==> config.mk <==
export PLATFORM = ihp-sg13g2
export DESIGN_NAME = hazard_stall_ctrl
export DESIGN_NICKNAME = d
export VERILOG_FILES = /design/src/rtl/hazard_stall_ctrl_pkg.sv /design/src/rtl/hazard_stall_ctrl_sat_counter.sv /design/src/rtl/hazard_stall_ctrl.sv
export SDC_FILE = /design/constraint.sdc
export NUM_CORES = 1
export LEC_CHECK = 0
export ABC_AREA = 1
export BUFFER_PORTS_ARGS = -buffer_cell sg13g2_buf_2
export CAP_MARGIN = 20
export CORE_MARGIN = 20
export CORE_UTILIZATION = 53
export CTS_CLUSTER_DIAMETER = 30
export CTS_CLUSTER_SIZE = 7
export DETAILED_ROUTE_END_ITERATION = 10
export PLACE_DENSITY = 0.85
export SYNTH_ARGS = -nofsm -noshare
export SYNTH_HDL_FRONTEND = slang
export SYNTH_HIERARCHICAL = 1
export SYNTH_SLANG_ARGS = --single-unit
==> constraint.sdc <==
create_clock -name clk -period 2.55 [get_ports clk]
set_clock_uncertainty 0.15 [all_clocks]
set_input_delay 0.1275 -clock clk [delete_from_list [all_inputs] [get_ports clk]]
set_output_delay 0.1275 -clock clk [all_outputs]
set_load 0.02 [all_outputs]
==> src/rtl/hazard_stall_ctrl_pkg.sv <==
// Shared definitions for the ID-stage hazard/stall controller: state encoding,
// register index width and the in-flight writer record kept in the shadow.
package hazard_stall_ctrl_pkg;

  localparam int REG_W = 3;

  localparam logic [1:0] ST_RUN     = 2'b00;
  localparam logic [1:0] ST_LDSTALL = 2'b01;
  localparam logic [1:0] ST_MEMWAIT = 2'b10;
  localparam logic [1:0] ST_FLUSH   = 2'b11;

  typedef struct packed {
    logic             v;
    logic [REG_W-1:0] rd;
    logic             ld;
  } writer_t;

  function automatic logic src_match(input logic             uses,
                                     input logic [REG_W-1:0] src,
                                     input logic [REG_W-1:0] rd);
    return uses && (src == rd);
  endfunction

endpackage

==> src/rtl/hazard_stall_ctrl_sat_counter.sv <==
// Saturating up-counter; holds at all-ones instead of wrapping so long
// stall runs never read back as small numbers.
module sat_counter #(
  parameter int CNT_W = 16
) (
  input  logic             clk,
  input  logic             rst,
  input  logic             inc,
  output logic [CNT_W-1:0] count
);

  localparam logic [CNT_W-1:0] ONE = {{(CNT_W-1){1'b0}}, 1'b1};

  always_ff @(posedge clk or posedge rst) begin
    if (rst) begin
      count <= '0;
    end else if (inc && (count != '1)) begin
      count <= count + ONE;
    end
  end

endmodule

==> src/rtl/hazard_stall_ctrl.sv <==
// ID-stage hazard unit: load-use stall, memory-wait freeze and taken-branch
// flush, with a two-entry shadow of in-flight writers and a stall counter.
module hazard_stall_ctrl
  import hazard_stall_ctrl_pkg::*;
#(
  parameter int CNT_W = 16
) (
  input  logic             clk,
  input  logic             rst,
  input  logic             id_valid,
  input  logic [REG_W-1:0] id_rs,
  input  logic [REG_W-1:0] id_rt,
  input  logic             id_uses_rs,
  input  logic             id_uses_rt,
  input  logic [REG_W-1:0] id_rd,
  input  logic             id_regwrite,
  input  logic             id_memread,
  input  logic             ex_branch_taken,
  input  logic             mem_busy,
  output logic             pc_hold,
  output logic             ifid_flush,
  output logic             idex_bubble,
  output logic             pipe_freeze,
  output logic [CNT_W-1:0] stall_cnt
);

  localparam int SH_EX  = 0;
  localparam int SH_MEM = 1;

  writer_t    shadow_q [2];
  writer_t    id_entry;
  logic [1:0] state_q;
  logic [1:0] entry_state;
  logic [1:0] cur_state;
  logic       load_use;

  assign id_entry = '{v: id_valid && id_regwrite, rd: id_rd, ld: id_memread};

  // Only a load sitting in EX forces a stall; a MEM-stage producer is bypassed.
  assign load_use = id_valid && shadow_q[SH_EX].v && shadow_q[SH_EX].ld &&
                    (src_match(id_uses_rs, id_rs, shadow_q[SH_EX].rd) ||
                     src_match(id_uses_rt, id_rt, shadow_q[SH_EX].rd));

  always_comb begin
    entry_state = ST_RUN;
    if (mem_busy) begin
      entry_state = ST_MEMWAIT;
    end else if (ex_branch_taken) begin
      entry_state = ST_FLUSH;
    end else if (load_use) begin
      entry_state = ST_LDSTALL;
    end
  end

  // Single-cycle states fall back to RUN evaluation and MEMWAIT exits in the
  // same cycle mem_busy drops, so the active state is decided combinationally.
  always_comb begin
    cur_state = entry_state;
    case (state_q)
      ST_MEMWAIT: cur_state = mem_busy ? ST_MEMWAIT : entry_state;
      default:    cur_state = entry_state;
    endcase
  end

  assign pc_hold     = !rst && ((cur_state == ST_MEMWAIT) || (cur_state == ST_LDSTALL));
  assign pipe_freeze = !rst &&  (cur_state == ST_MEMWAIT);
  assign idex_bubble = !rst && ((cur_state == ST_LDSTALL) || (cur_state == ST_FLUSH));
  assign ifid_flush  = !rst &&  (cur_state == ST_FLUSH);

  always_ff @(posedge clk or posedge rst) begin
    if (rst) begin
      state_q         <= ST_RUN;
      shadow_q[SH_EX]  <= '0;
      shadow_q[SH_MEM] <= '0;
    end else begin
      state_q <= cur_state;
      if (!pipe_freeze) begin
        shadow_q[SH_MEM] <= shadow_q[SH_EX];
        shadow_q[SH_EX]  <= idex_bubble ? writer_t'('0) : id_entry;
      end
    end
  end

  sat_counter #(
    .CNT_W(CNT_W)
  ) u_stall_cnt (
    .clk  (clk),
    .rst  (rst),
    .inc  (pc_hold || pipe_freeze),
    .count(stall_cnt)
  );

endmodule
==> flow_summary.toml <==
[cells_and_area]
fill_cells = 197
fin_util_pct = 68.6
drive_gt1_share_pct = 28.8
n_antenna_cell = 0
layout.cells.non_filler = 208
area_delta_synth_final_pct = 17.7
nets = 225

[global_route]
gr-usage-all-layers_pct = 5.95
grt_pass1_vias = 1152
grt_pass1_wl_mm = 7.11
grt_start_max_net_pins = 9
grt_overflow = 0
antenna_found_initial = 0

[routing]
drc = 0
wl_metal2_mm = 2.70
via_count = 1095
wire_per_inst_microns = 21.0
dr.pass1.iters = 4
routed-wl-metal4_microns = 36
drtAntennaViolNets = 0
viasPerCell = 5.26
drtIter0Drc = 92
drt-total-wl_mm = 4.36
wl_metal3_mm = 1.62

[timing]
hold_viol_final = 0
fin_crit_sh_pct = 87.8
tightestPinTransition_ps = 249
maxSlewViolCount = 0
setup-tns-final_ps = 0
setup_viol = 0
min_period_ps = 2240
rsz0062_at_grt = "false"
drv_fanout = 0
fmax_mhz = 447
slew_headroom_pct = 90.1
fin_hold_ws_ps = 11.0

[min_path]
worst_hold_startpoint = "id_memread"
holdPathStages = 4
whs_endpoint = "shadow_q[5]"
hp-class = "primary input to flop"

[synthesis]
syn-num-nets = 177
yosysWarnings = 4
synth_common_cells = "nand2_1, nand3_1, dfrbpq_1"
yosysMostFrequentCell = "nand2_1"
synth_compound_area_share_pct = 2.76
ys_seq_area_share_pct = 44.7
syn_area_sq_um = 2300
syn_avg_cell_area_sq_um = 14.5
synth_top_cell_area_share_pct = 44.7
yosys.area_share.simple_pct = 38.2
synth_cells = 159
synthMuxAreaShare_pct = 0
yosys.area_share.xor_xnor_pct = 8.83
synth-seq-cells = 21
ys.flop_type = "dfrbpq_1"
ys_types = 19
synthTopCellsByArea = "dfrbpq_1, nand2_1, nand3_1"
synth_comb_area_leader = "simple AND/OR/NAND/NOR gates"
synth_top_area_cell = "dfrbpq_1"

[clocking]
cts_buffer_depth = 2
htreeDepth = 2
ctsHoldBuffers = 0
cts_buffers = 5
clkLatencyLatePin_ps = 190
cts.sinks = 21
clockRootBuffer = "buf_2"
postCtsSetupBuffers = 0
clk_pin_slew_ps = 70
cts_tree = "done"
cts-resized-gates = 0

[critical_path]
crit_path_max_fanout = 8
start_kind = "flop"
reg2reg_to = "u_stall_cnt/count[3]"
cp_data_arrival_time_ps = 2160
r2r-start = "u_stall_cnt/count[1]"
r2r_setup_slack_ps = 310
end_kind = "flop"
critPathRequiredTime_ps = 2480
path_class = "flop to flop"
r2r_cells = 11

[place]
port_buffers = 37
gp_congestion = 0.508
dp_hpwl_mm = 3.56
dp.cells = 200

[die]
std_cell_rows = 16
die_area_sq_um = 11200
io_pins = 38
taps = 0
start_util_pct = 58.3
dieHeight_microns = 106
fp.dieW_microns = 106
core_area_sq_um = 3950

[power_and_ir_drop]
powerDensity_nw_per_um2 = 286
total_power_w = 0.000773
irDropWorstVdd_v = 0.00325
p_leak_nw = 91.8

[job]
maxCapViolations = 0

[run_status]
status = "completed"
[critical path, cell delays in order (launching register included)]
cell and delay [ps]:
dfrbpq_1 260, nand2_2 100, nor3_2 150, nand4_1 260, nor3_2 190, nand3_1 230
nor3_2 180, nand3_1 150, nand2_2 130, buf_1 230, nand2_2 70, nand2_1 40
[layer usage]
| metal | GRT usage, % | vias to the layer above | part of all wire (%) |
|---|---|---|---|
| Metal3 | 7.80 | 13 | 37 |
| Metal2 | 17.3 | 468 | 62 |
| Metal1 | - | 614 | - |
| Metal5 | 0 | - | 0 |
| Metal4 | 0 | 0 | 0.83 |
[cell families after synthesis]
family | after synthesis
AND/OR/NAND/NOR | 99
XOR/XNOR | 14
buffers and inverters | 18
flip-flops | 21
AO/OA/AOI/OAI | 7
[registers in the layout (all words and copies together), names as in the netlist]
signal             flops
u_stall_cnt/count     16
shadow_q               5
[how the worst max path moves through the flow]
stage          depth (start not counted)              endpoint  slack (ps)                  from
3_3_place_gp                          11  u_stall_cnt/count[1]         470  u_stall_cnt/count[0]
5_1_grt                               11  u_stall_cnt/count[1]         120  u_stall_cnt/count[0]
6_report                              11  u_stall_cnt/count[3]         310  u_stall_cnt/count[1]
2_1_floorplan                         11  u_stall_cnt/count[0]         630  u_stall_cnt/count[0]
4_1_cts                               11  u_stall_cnt/count[1]         330  u_stall_cnt/count[0]
3_5_place_dp                          11  u_stall_cnt/count[1]         360  u_stall_cnt/count[1]
[metrics by stage]
step | setup slack, ps | cell area (sq um)
after global routing | 120 | 2710
final | 312 | 2710
after CTS | 329 | 2710
after floorplan | 627 | 2300
after detailed placement | 361 | 2650
after global placement | 466 | 2650
[cell type report]
cell class | count | area (sq um) | share of cell area (%)
flip-flops and latches | 21 | 1030 | 38.0
inverters | 14 | 76.2 | 2.82
repair buffers | 45 | 394 | 14.5
clock buffers | 5 | 45.4 | 1.68
clock inverters | 3 | 16.3 | 0.603
multi-input cells | 120 | 1150 | 42.4
[report_power, final]
group	internal [W]	switching, W	total [W]
clock network	0.0000427	0.0000716	0.000114
logic	0.0000636	0.0000754	0.000139
registers	0.000489	0.0000314	0.000520
[cells in the final DEF, fill, tap and decap left out, types with 7 or more instances in the layout]
| cell | instances |
|---|---|
| nand2_2 | 14 |
| nor2_1 | 7 |
| nor2b_1 | 12 |
| buf_1 | 8 |
| buf_2 | 42 |
| nand3_1 | 23 |
| inv_1 | 17 |
| dfrbpq_1 | 21 |
| nand2_1 | 34 |
| xor2_1 | 10 |
Note: power is estimated with default switching activity, not from simulation.
